File: src/rtl/sram_word_ctrl.sv
// sram_word_ctrl: moves one WORD_W-bit processor word to or from a narrow
// asynchronous SRAM as BEATS consecutive LANE_W-bit locations, most-significant
// lane first. Each beat holds the address for WAIT+1 clocks; writes add one
// hold clock with WE_n released so address and data stay valid past the strobe.
//
// state  | meaning
// IDLE   | waiting for mem_read/mem_write; request, address and data latched here
// ACCESS | strobes active for the current beat, wcnt counts 0..WAIT
// HOLD   | write only: WE_n released, address/data/CE_n kept for one clock
// DONE   | mem_ack high until the request is dropped
module sram_word_ctrl #(
  parameter int WORD_W  = 36,
  parameter int LANE_W  = 9,
  parameter int BEATS   = 4,
  parameter int ADDR_W  = 18,
  parameter int SRAM_DW = 16,
  parameter int WAIT    = 1,
  localparam int BEAT_BITS = (BEATS > 1) ? $clog2(BEATS) : 1
) (
  input  logic                        clk,
  input  logic                        reset,
  input  logic [ADDR_W-1:0]           mem_addr,
  input  logic [WORD_W-1:0]           mem_write_data,
  input  logic                        mem_read,
  input  logic                        mem_write,
  output logic [WORD_W-1:0]           mem_read_data,
  output logic                        mem_ack,
  output logic [ADDR_W+BEAT_BITS-1:0] sram_addr,
  output logic [SRAM_DW-1:0]          sram_data_out,
  input  logic [SRAM_DW-1:0]          sram_data_in,
  output logic                        sram_data_oe,
  output logic                        CE_n,
  output logic                        OE_n,
  output logic                        WE_n,
  output logic                        UB_n,
  output logic                        LB_n
);

  localparam logic [1:0] S_IDLE   = 2'd0;
  localparam logic [1:0] S_ACCESS = 2'd1;
  localparam logic [1:0] S_HOLD   = 2'd2;
  localparam logic [1:0] S_DONE   = 2'd3;

  localparam logic [3:0]           WAIT_C    = 4'(WAIT);
  localparam logic [BEAT_BITS-1:0] LAST_BEAT = BEAT_BITS'(BEATS - 1);
  // Lanes of 8 bits or less never touch the upper byte of the SRAM.
  localparam bit                   USE_UB    = (LANE_W > 8);

  logic [1:0]           state, state_nx;
  logic [BEAT_BITS-1:0] beat, beat_nx;
  logic [3:0]           wcnt, wcnt_nx;
  logic                 op_wr, op_wr_nx;
  logic [ADDR_W-1:0]    addr_q, addr_nx;
  logic [WORD_W-1:0]    wdata_q, wdata_nx;
  logic                 capture;
  logic [LANE_W-1:0]    lane_nx;
  logic                 act_nx;
  logic                 rd_strobe_nx;
  logic                 wr_strobe_nx;
  logic                 req;
  logic                 unused_in;

  assign req = mem_read | mem_write;

  // Only the low LANE_W bits of the SRAM bus carry data.
  assign unused_in = &{1'b0, sram_data_in};

  // Next-state, beat/wait sequencing and request latching.
  always_comb begin
    state_nx = state;
    beat_nx  = beat;
    wcnt_nx  = wcnt;
    op_wr_nx = op_wr;
    addr_nx  = addr_q;
    wdata_nx = wdata_q;
    capture  = 1'b0;
    case (state)
      S_IDLE: begin
        if (req) begin
          op_wr_nx = mem_write;
          addr_nx  = mem_addr;
          wdata_nx = mem_write_data;
          beat_nx  = '0;
          wcnt_nx  = '0;
          state_nx = S_ACCESS;
        end
      end
      S_ACCESS: begin
        if (wcnt == WAIT_C) begin
          wcnt_nx = '0;
          if (op_wr) begin
            state_nx = S_HOLD;
          end else begin
            capture = 1'b1;
            if (beat == LAST_BEAT) begin
              beat_nx  = '0;
              state_nx = S_DONE;
            end else begin
              beat_nx = beat + BEAT_BITS'(1);
            end
          end
        end else begin
          wcnt_nx = wcnt + 4'd1;
        end
      end
      S_HOLD: begin
        if (beat == LAST_BEAT) begin
          beat_nx  = '0;
          state_nx = S_DONE;
        end else begin
          beat_nx  = beat + BEAT_BITS'(1);
          state_nx = S_ACCESS;
        end
      end
      S_DONE: begin
        if (!req) begin
          state_nx = S_IDLE;
        end
      end
      default: begin
        state_nx = S_IDLE;
        beat_nx  = '0;
        wcnt_nx  = '0;
      end
    endcase
  end

  // Pick the write lane for the beat that will be on the bus next clock.
  always_comb begin
    lane_nx = '0;
    for (int k = 0; k < BEATS; k++) begin
      if (beat_nx == BEAT_BITS'(k)) begin
        lane_nx = wdata_nx[WORD_W-1-k*LANE_W -: LANE_W];
      end
    end
  end

  // Strobe intent for next clock; read and write strobes are mutually
  // exclusive because they key off the latched op.
  always_comb begin
    act_nx       = (state_nx == S_ACCESS) || (state_nx == S_HOLD);
    rd_strobe_nx = (state_nx == S_ACCESS) && !op_wr_nx;
    wr_strobe_nx = (state_nx == S_ACCESS) && op_wr_nx;
  end

  // Controller state and latched request.
  always_ff @(posedge clk) begin
    if (reset) begin
      state   <= S_IDLE;
      beat    <= '0;
      wcnt    <= '0;
      op_wr   <= 1'b0;
      addr_q  <= '0;
      wdata_q <= '0;
    end else begin
      state   <= state_nx;
      beat    <= beat_nx;
      wcnt    <= wcnt_nx;
      op_wr   <= op_wr_nx;
      addr_q  <= addr_nx;
      wdata_q <= wdata_nx;
    end
  end

  // Registered SRAM strobes, bus enable and processor acknowledge.
  always_ff @(posedge clk) begin
    if (reset) begin
      CE_n         <= 1'b1;
      OE_n         <= 1'b1;
      WE_n         <= 1'b1;
      UB_n         <= 1'b1;
      LB_n         <= 1'b1;
      sram_data_oe <= 1'b0;
      mem_ack      <= 1'b0;
    end else begin
      CE_n         <= !act_nx;
      OE_n         <= !rd_strobe_nx;
      WE_n         <= !wr_strobe_nx;
      LB_n         <= !act_nx;
      UB_n         <= USE_UB ? !act_nx : 1'b1;
      sram_data_oe <= act_nx && op_wr_nx;
      mem_ack      <= (state_nx == S_DONE);
    end
  end

  // Registered SRAM address and zero-extended write lane.
  always_ff @(posedge clk) begin
    if (reset) begin
      sram_addr     <= '0;
      sram_data_out <= '0;
    end else begin
      sram_addr     <= {addr_nx, beat_nx};
      sram_data_out <= (act_nx && op_wr_nx) ? SRAM_DW'(lane_nx) : '0;
    end
  end

  // Read lanes land in mem_read_data one beat at a time.
  always_ff @(posedge clk) begin
    if (reset) begin
      mem_read_data <= '0;
    end else if (capture) begin
      for (int k = 0; k < BEATS; k++) begin
        if (beat == BEAT_BITS'(k)) begin
          mem_read_data[WORD_W-1-k*LANE_W -: LANE_W] <= sram_data_in[LANE_W-1:0];
        end
      end
    end
  end

endmodule

File: config.mk
export PLATFORM = asap7
export DESIGN_NAME = sram_word_ctrl
export DESIGN_NICKNAME = d
export VERILOG_FILES = /design/src/rtl/sram_word_ctrl.sv
export SDC_FILE = /design/constraint.sdc
export NUM_CORES = 1
export LEC_CHECK = 0
export ABC_AREA = 1
export BUFFER_PORTS_ARGS = -buffer_cell BUFx2_ASAP7_75t_R
export CORE_MARGIN = 2
export CORE_UTILIZATION = 35
export CORNER = BC
export CTS_CLUSTER_DIAMETER = 8
export DETAILED_ROUTE_END_ITERATION = 8
export GPL_ROUTABILITY_DRIVEN = 0
export GPL_TIMING_DRIVEN = 0
export SYNTH_ARGS = -nofsm -noshare
export SYNTH_HDL_FRONTEND = slang
export SYNTH_SLANG_ARGS = --single-unit
File: constraint.sdc
# times in ps, capacitances in fF
create_clock -name clk -period 195 [get_ports clk]
set_input_delay 9.75 -clock clk [delete_from_list [all_inputs] [get_ports clk]]
set_output_delay 9.75 -clock clk [all_outputs]
set_load 2 [all_outputs]
==> reports/metrics.cfg, run 1 <==
[die]
die_area_um2=348
rows=53
start_util_pct=36.0
core_area_um2=209
die_width_um=18.7
io-pin-count=153
fp.dieH_um=18.7

[clock_tree]
cts.sinks=113
insertion_delay_ps=62
cts_buffer_depth=2
cts-buffers-inserted=17
clock-root-buffer=BUFx4
cts.clk_slew.worst_paths_ps=11
cts_tree=done
htree_num_levels=4

[grt]
track_usage_pct=7.05
grt_pass1_vias=6248
grt_pass1_wl_um=3130
grt_max_degree=19
grt-busiest-layer=M2
gr-total-overflow=0
m2_usage_pct=14.6
gr-usage-m4_pct=2.67
grt_use_m3_pct=14.2

[synth]
netlist_top_cells_area=DFFHQNx1 44%, NOR2x1 15%, NAND2x1 5.9%
synthAdderAreaFrac_pct=0
ys_types=28
synth_comb_area_leader=simple AND/OR/NAND/NOR gates
synth_top_cell_by_area=DFFHQNx1
synth-compound-area-share_pct=18.9
syn-cell-area_um2=75.2
syn_avg_cell_area_um2=0.126
yosys.area_share.xor_xnor_pct=0
yosys.area_share.simple_pct=27.5
synth.top_cell.area_share_pct=43.8
seq_area_frac_synth_pct=43.8
yosys_warnings=1
synth-seq-cells=113
syn-instance-count=596

[critical_path]
start_kind=register
crit_arrival_ps=266
crit_type=reg2reg
crit_chain=INVx3, NOR2x2, NAND3x2, NAND3x1, NAND2x2, BUFx6f, NAND2x2, NOR2x1, NOR2x1, AOI21x1
cp.required_ps=244
critPathMaxStageDelay_ps=50
cp_slowest_cell=DFFHQNx2
crit_fanout=6
endpoint_kind=register

[cells_and_area]
final_nets=1080
nFillCells=1071
final_common_cell=BUFx2
fin_area_um2=116
layout-drive-gt1-share_pct=56.2
final_util_pct=55.6
area_growth_pct=54.3
fin_cells=1124
antenna_cells=0
final_cell_mix=363 x BUFx2, 126 x NOR2x1, 110 x DFFHQNx1, 84 x INVx1, 44 x NAND2x1

[detailed_routing]
vias_per_cell=5.85
drt_pass1_iterations=3
antenna_left=0
drtIter0Drc=69
vias=6574
wl_per_cell_um=1.85
drt-total-wl_um=2080
drc=0

[timing]
max_clock_freq_mhz=4610
worstMarginPinSlew_ps=85.2
slew_headroom_pct=73.4
finalHoldViolCount=1
fin_ws_ps=-21.9
setup_violations=19
fin_skew_ps=5.08
final_max_slew_viol_count=0
finalCritPeriodShare_pct=111
fin_crit_ps=217
worst_hold_slack_ps=-0.284
tns_ps=-195
rsz0062_at_grt=true

[outcome]
status=finished, violations left
failed_checks=hold timing, setup timing

[pwr]
powerDensity_mw_per_mm2=23900
power.leakage_uw=0.0754
ir_worst_vdd_mv=7.02

[placement]
pre_cts_slack_ps=-34.5
port_buffers=138
place_area_um2=88.8
dp.cells=846
dp_hpwl_um=1410

[flow_run]
drv_cap=0

[hold_path]
hp-class=in2reg

==> cell usage after synthesis <==
| library cell | instances |
|---|---|
| NOR2x1 | 130 |
| DFFHQNx1 | 113 |
| INVx1 | 86 |
| NAND2x1 | 51 |
| AO21x1 | 42 |
| OA211x2 | 38 |
| OA21x2 | 38 |
| BUFx2 | 33 |
| AOI21x1 | 12 |
| NOR3x1 | 10 |
| AND2x2 | 7 |
| INVx2 | 5 |
| AND3x1 | 4 |
| NAND2x2 | 4 |
| OAI21x1 | 4 |
| NAND3x2 | 3 |
| AO32x1 | 2 |
| BUFx3 | 2 |
| INVx3 | 2 |
| NAND3x1 | 2 |
| AO22x1 | 1 |
| BUFx12f | 1 |
| BUFx6f | 1 |
| INVx4 | 1 |
| NOR2x2 | 1 |
| NOR3x2 | 1 |
| OR4x1 | 1 |
| TIELOx1 | 1 |
==> final timing paths <==
kind	from	end	slack, ps	depth (start not counted)
hold / removal	mem_write_data[7]	wdata_q[7]	-0.3	6
hold reg to reg	wdata_q[16]	wdata_q[16]	46	2
setup / recovery	state[1]	sram_data_out[2]	-22	10
setup reg to reg	state[1]	sram_data_out[2]	-22	10
==> sequential cells by signal, summed over array words and instances, names as in the netlist <==
register	cells
state	2
sram_addr	1
mem_ack	1
wdata_q	36
wcnt	4
LB_n	1
addr_q	18
mem_read_data	36
op_wr	1
OE_n	1
sram_data_out	9
beat	1
sram_data_oe	1
WE_n	1
==> metal layers <==
layer / routed length (µm) / part of all wire, % / vias to the layer above
M7: 0 / 0 / -
M6: 0 / 0 / 0
M5: 114 / 5.5 / 0
M4: 167 / 8.0 / 93
M3: 1010 / 48 / 293
M2: 795 / 38 / 3506
M1: - / - / 2682
==> cell families (layout without fill, tap and decap cells) <==
| kind of cell | count (synthesis) | in the layout |
|---|---|---|
| simple gates | 214 | 219 |
| compound gates | 137 | 137 |
| buf+inv | 131 | 542 |
| flops | 113 | 113 |
| other cells | 1 | 7 |
==> metrics by stage <==
step           hold WS, ps  power [µW]
6_report            -0.284        2770
5_1_grt              0.123        2840
4_1_cts              -14.4        2740
3_5_place_dp          27.0        1430
3_3_place_gp          26.9        1420
2_1_floorplan         15.3        1320
==> final cells by class <==
cell class / count / area (µm²) / area share [%]
Buffer: 35 / 3.41 / 2.94
Clock buffer: 27 / 5.60 / 4.82
Clock inverter: 4 / 0.321 / 0.276
Inverter: 94 / 4.33 / 3.73
Multi-Input combinational cell: 356 / 36.8 / 31.7
Sequential cell: 113 / 33.0 / 28.4
Tap cell: 106 / 3.09 / 2.66
Tie cell: 7 / 0.306 / 0.264
Timing Repair Buffer: 381 / 29.2 / 25.2
Timing Repair inverter: 1 / 0.0583 / 0.0502
==> critical path, delay by kind of cell (launching register included) <==
kind	cells	cell delay, ps
compound gates	1	9
simple gates	7	113
buf+inv	2	29
flops	1	50
==> repair_timing <==
action,CTS,global route
endpoints found under the setup margin,50,61
hold buffers,181,23
hold endpoints to repair,102,20
pin swaps,32,28
setup buffers,23,14
resized for setup,28,30
gates cloned,4,6
==> report_power, final <==
| group | total (µW) | leakage (µW) | internal (µW) | switching [µW] |
|---|---|---|---|---|
| Clock | 1200 | 0.00557 | 811 | 391 |
| Combinational | 590 | 0.0514 | 301 | 289 |
| Sequential | 978 | 0.0184 | 955 | 23.5 |
No activity file was read; power rests on OpenSTA's default activity.
==> run 2, diff against run 1 <==
Settings changed: ABC_AREA 1 to 0.
==> run 2 against run 1 <==
  * The flow finishes with violations (setup timing)
  * Sequential power shrank 0.9%
  * Non-clock buffer count shrank 2
  * First-iteration DRC count grew 90%
  * Synthesized area shrank 2.7%
==> reports/metrics.cfg, run 2 <==
[outcome]
status=finished, violations left
failed_checks=setup timing

[detailed_routing]
drt_pass1_iterations=4
drt-total-wl_um=2040
vias=6381
drc=0
wl_per_cell_um=1.94
drtIter0Drc=131
vias_per_cell=6.04
antenna_left=0

[critical_path]
crit_chain=BUFx6f, OR5x1, OA211x2, AOI21x1, BUFx6f, BUFx12f, OA211x2
worst_path_dominant_cell_family=compound AO/OA/AOI/OAI gates
crit_arrival_ps=263
critPathLaunch=state[0]
crit_fanout=6
crit_type=reg2reg
critPathMaxStageDelay_ps=45
crit_buf_inv=3
cp_slowest_cell=DFFHQNx1
cp.required_ps=248
rr_startpoint=state[0]
start_kind=register
endpoint_kind=register

[cells_and_area]
final_common_cell=BUFx2
final_nets=1013
final_cell_mix=367 x BUFx2, 112 x DFFHQNx1, 93 x OA211x2, 74 x INVx1, 67 x NAND2x1
layout-drive-gt1-share_pct=64.5
area_growth_pct=52.7
antenna_cells=0
top_regs=mem_read_data (36), wdata_q (36), addr_q (18)
final_util_pct=55.4

[clock_tree]
cts_buffer_depth=2
cts.clk_slew.worst_paths_ps=12
cts.sinks=113
cts_tree=done
insertion_delay_ps=63
cts-buffers-inserted=17
htree_num_levels=4
clock-root-buffer=BUFx4

[synth]
yosys_warnings=1
netlist_top_cells_area=DFFHQNx1 45%, OA211x2 15%, NAND2x1 9.6%
synth-seq-cells=113
synth_top_cell_by_area=DFFHQNx1
yosys-top-cells-count=113 x DFFHQNx1, 93 x OA211x2, 80 x NAND2x1, 74 x INVx1, 35 x BUFx2
ys_types=35
synth.top_cell.area_share_pct=45.0
syn-cell-area_um2=73.2
dominantRegCellSynth=DFFHQNx1
syn_avg_cell_area_um2=0.133
seq_area_frac_synth_pct=45.0
yosysMostFrequentCell=DFFHQNx1
syn-instance-count=551
async_flop_share_pct=0

[die]
die_width_um=18.5
die_area_um2=341
core_area_um2=202
fp.dieH_um=18.5
start_util_pct=36.3
rows=52
io-pin-count=153

[pwr]
powerDensity_mw_per_mm2=23700
switching_share_pct=25.5
power.leakage_uw=0.0761
power.internal_uw=1980
pwr-share-seq_pct=36.5
power_uw=2650
clkPwrFrac_pct=45.3
switching_power_uw=676
comb_power_share_pct=18.2
ir_worst_vdd_mv=8.01

[placement]
dp_hpwl_um=1430
pre_cts_slack_ps=-21.9
port_buffers=137

[timing]
slew_headroom_pct=83.6
setup_violations=31
finalCritPeriodShare_pct=108
worstMarginPinSlew_ps=52.5
rsz0062_at_grt=true
final_max_slew_viol_count=0
fin_ws_ps=-14.9
fin_crit_ps=210
tns_ps=-173
worst_hold_slack_ps=2.45
fin_skew_ps=4.38
finalHoldViolCount=0
max_clock_freq_mhz=4760

[hold_path]
hp-class=in2reg
worstHoldStart=reset

[grt]
grt_pass1_vias=6205
track_usage_pct=7.07
gr-total-overflow=0
grt_max_degree=17
grt_pass1_wl_um=3110

[flow_run]
drv_cap=0

## run 2: cell types whose count changed after synthesis, sizes merged, moves of 6 or more
cell and change:
NAND2 +26, INV -16, OR3 +9, AO32 +7
OR2 +20, AND3 +6, OA211 +55, OAI21 +8
AO21 -36, BUF +14, OA21 -15, NOR2 -117
NOR3 -11
## run 2: repair_timing
item	in CTS	in global routing
setup buffers	17	3
pin swaps	27	3
cloned	5	2
resized for setup	20	10
endpoints found under the setup margin	54	82
hold endpoints to repair	102	28
hold buffers	171	28
## run 2: per-layer routing
metal | GRT usage, % | part of all wire (%) | wire length, µm
M7 | 0 | 0 | 0
M2 | 14.7 | 38 | 769
M6 | 0 | 0 | 0
M5 | 2.25 | 3.9 | 79
M3 | 14.5 | 50 | 1010
M4 | 2.85 | 8.9 | 181
## run 2: cell type report
class,count,area (µm²)
Tap cell,104,3.03
Sequential cell,113,33.0
Clock buffer,22,4.94
Clock inverter,10,1.40
Buffer,51,5.42
Timing Repair Buffer,363,27.4
Tie cell,7,0.306
Inverter,78,3.48
Fill cell,1006,89.9
Multi-Input combinational cell,308,32.8
## run 2: stage by stage
stage	cell area (µm²)	std cells
finish	112	1056
global route	112	1056
CTS	109	1023
detailed placement	86.6	798
global placement	86.6	798
floorplan	73.6	557
## run 2: logic make-up after synthesis
group	share of synthesized area (%)
AO/OA/AOI/OAI	25.3
XOR/XNOR	0.657
buffers and inverters	11.2
flip-flops	45.0
other	0.0598
AND/OR/NAND/NOR	17.8
## run 2: final timing paths
check,to,slack (ps),cells after the start
min,sram_addr[1],2,5
max,sram_data_out[0],-15,7
min reg2reg,wdata_q[31],48,2
max reg2reg,sram_data_out[0],-15,7
## run 2: tightest hold or removal path, cell delays in order
cell and delay [ps]:
BUFx2 10, BUFx2 12, BUFx6f 11, BUFx2 19
NOR2x1 11
## run 2: power by group through the flow
| stage | sequential, µW | combinational [µW] | clock, µW |
|---|---|---|---|
| 3_3_place_gp | 994 | 364 | 0 |
| 6_report | 969 | 483 | 1200 |
| 5_1_grt | 971 | 505 | 1240 |
| 3_5_place_dp | 994 | 366 | 0 |
| 2_1_floorplan | 989 | 275 | 0 |
| 4_1_cts | 970 | 464 | 1210 |
==> run 3, diff against run 2 <==
--- a/config.mk
+++ b/config.mk
@@ -15,4 +15,5 @@
 export GPL_ROUTABILITY_DRIVEN = 0
 export GPL_TIMING_DRIVEN = 0
+export SKIP_CTS_REPAIR_TIMING = 1
 export SYNTH_ARGS = -nofsm -noshare
 export SYNTH_HDL_FRONTEND = slang
==> constraint.sdc (replaced) <==
# times in ps, capacitances in fF
create_clock -name clk -period 195 [get_ports clk]
set_input_delay 19.5 -clock clk [delete_from_list [all_inputs] [get_ports clk]]
set_output_delay 19.5 -clock clk [all_outputs]
set_load 2 [all_outputs]
==> run 3 against run 2 <==
  * The flow still finishes with violations (setup timing)
  * Register-to-register slack is essentially flat
  * Sequential share of layout area grew 0.90 points
  * Hold slack lost 0.92 ps
  * Combinational power shrank 6.4%
  * Count of clock-buffer cells in the layout is the same
  * Wire length shrank 3.1%
  * Clock power is essentially flat
  * Largest power group unchanged
==> reports/metrics.cfg, run 3 (synthesis gave the netlist of run 2 again) <==
[detailed_routing]
vias_per_cell=6.13
drt-total-wl_um=1980
drc=0
drtIter0Drc=142
wl_per_cell_um=1.96
antenna_left=0
vias=6194
drt_pass1_iterations=4

[cells_and_area]
fin_cells=1011
antenna_cells=0
final_nets=968
top_regs=mem_read_data (36), wdata_q (36), addr_q (18)
layout-drive-gt1-share_pct=62.7
area_growth_pct=48.2
final_common_cell=BUFx2
nFillCells=1049
final_cell_mix=327 x BUFx2, 111 x DFFHQNx1, 93 x OA211x2, 73 x INVx1, 69 x NAND2x1

[grt]
m2_usage_pct=13.8
grt_use_m3_pct=11.7
grt_pass1_wl_um=2770
grt-busiest-layer=M2
grt_pass1_vias=5196
gr-usage-m4_pct=3.29
track_usage_pct=6.41
grt_max_degree=17
gr-total-overflow=0

[outcome]
status=finished, violations left
failed_checks=setup timing

[pwr]
powerDensity_mw_per_mm2=24200
power_uw=2620
ir_worst_vdd_mv=8.38
power.leakage_uw=0.0746

[placement]
dp_hpwl_um=1430
dp.cells=798
port_buffers=137

[clock_tree]
insertion_delay_ps=62
cts_buffer_depth=2
cts.sinks=113
cts_tree=done
clock-root-buffer=BUFx4
cts.clk_slew.worst_paths_ps=11
htree_num_levels=4
cts-buffers-inserted=17

[timing]
finalCritPeriodShare_pct=108
final_max_slew_viol_count=0
max_clock_freq_mhz=4770
slew_headroom_pct=83.3
rsz0062_at_grt=true
fin_ws_ps=-14.7
fin_crit_ps=210
worstMarginPinSlew_ps=53.3
setup_violations=36
tns_ps=-284
worst_hold_slack_ps=1.54
finalHoldViolCount=0
fin_skew_ps=4.27

[critical_path]
crit_fanout=10
endpoint_kind=register
start_kind=register
path_common_cell=BUFx6f
cp_slowest_cell=DFFHQNx1
crit_type=reg2reg
crit_chain=BUFx6f, OA211x2, BUFx6f, BUFx6f, NAND2x1, OA21x2, OA21x2, OAI21x1, OA211x2
crit_arrival_ps=267
critPathMaxStageDelay_ps=43
cp.required_ps=252

[die]
core_area_um2=202
die_width_um=18.5
io-pin-count=153
start_util_pct=36.3
fp.dieH_um=18.5
rows=52
die_area_um2=341

[hold_path]
hp-class=in2reg

[flow_run]
drv_cap=0

==> run 3: cell count changes in the layout (fill, tap and decap cells not counted), sizes merged <==
cell   previous run  this run
NAND2            81        82
BUF             436       390
==> run 3: through the flow <==
| step | setup slack (ps) | cell area, µm² | util, % |
|---|---|---|---|
| floorplan | -9.23 | 73.6 | - |
| global placement | -21.0 | 86.6 | 43.0 |
| detailed placement | -21.9 | 86.6 | 43.0 |
| CTS | -18.7 | 93.0 | 46.1 |
| global route | -18.3 | 108 | 53.8 |
| finish | -14.7 | 108 | 53.8 |
==> run 3: worst paths after layout <==
| path | startpoint | slack (ps) | depth (start not counted) | end |
|---|---|---|---|---|
| min | mem_write_data[17] | 2 | 4 | wdata_q[17] |
| min reg2reg | wdata_q[33] | 47 | 2 | wdata_q[33] |
| max | state[0] | -15 | 9 | sram_data_out[7] |
| max reg2reg | state[0] | -15 | 9 | sram_data_out[7] |
==> run 3: layout make-up <==
cell class	instances	area (µm²)	share of cell area, %
Buffer	50	5.25	4.84
Inverter	78	3.50	3.23
Clock inverter	10	1.40	1.29
Tie cell	7	0.306	0.282
Timing Repair Buffer	318	24.3	22.4
Sequential cell	113	33.0	30.4
Clock buffer	22	4.94	4.56
Tap cell	104	3.03	2.80
Multi-Input combinational cell	309	32.8	30.2
==> run 3: power breakdown <==
| part | leakage [µW] | switching, µW | internal (µW) |
|---|---|---|---|
| Clock | 0.00558 | 440 | 760 |
| Sequential | 0.0184 | 28.6 | 940 |
| Combinational | 0.0506 | 200 | 252 |
==> run 3: metal layers <==
layer	share of wire, %	wire (µm)
M3	48	957
M7	0	0
M5	5.4	107
M4	8.4	167
M6	0	0
M2	38	748
==> run 3: worst max-delay path: cells and delay by family, from the launching register on <==
family          cells  cell delay [ps]
compound gates      5               94
simple gates        1                9
flops               1               43
buf+inv             3               54
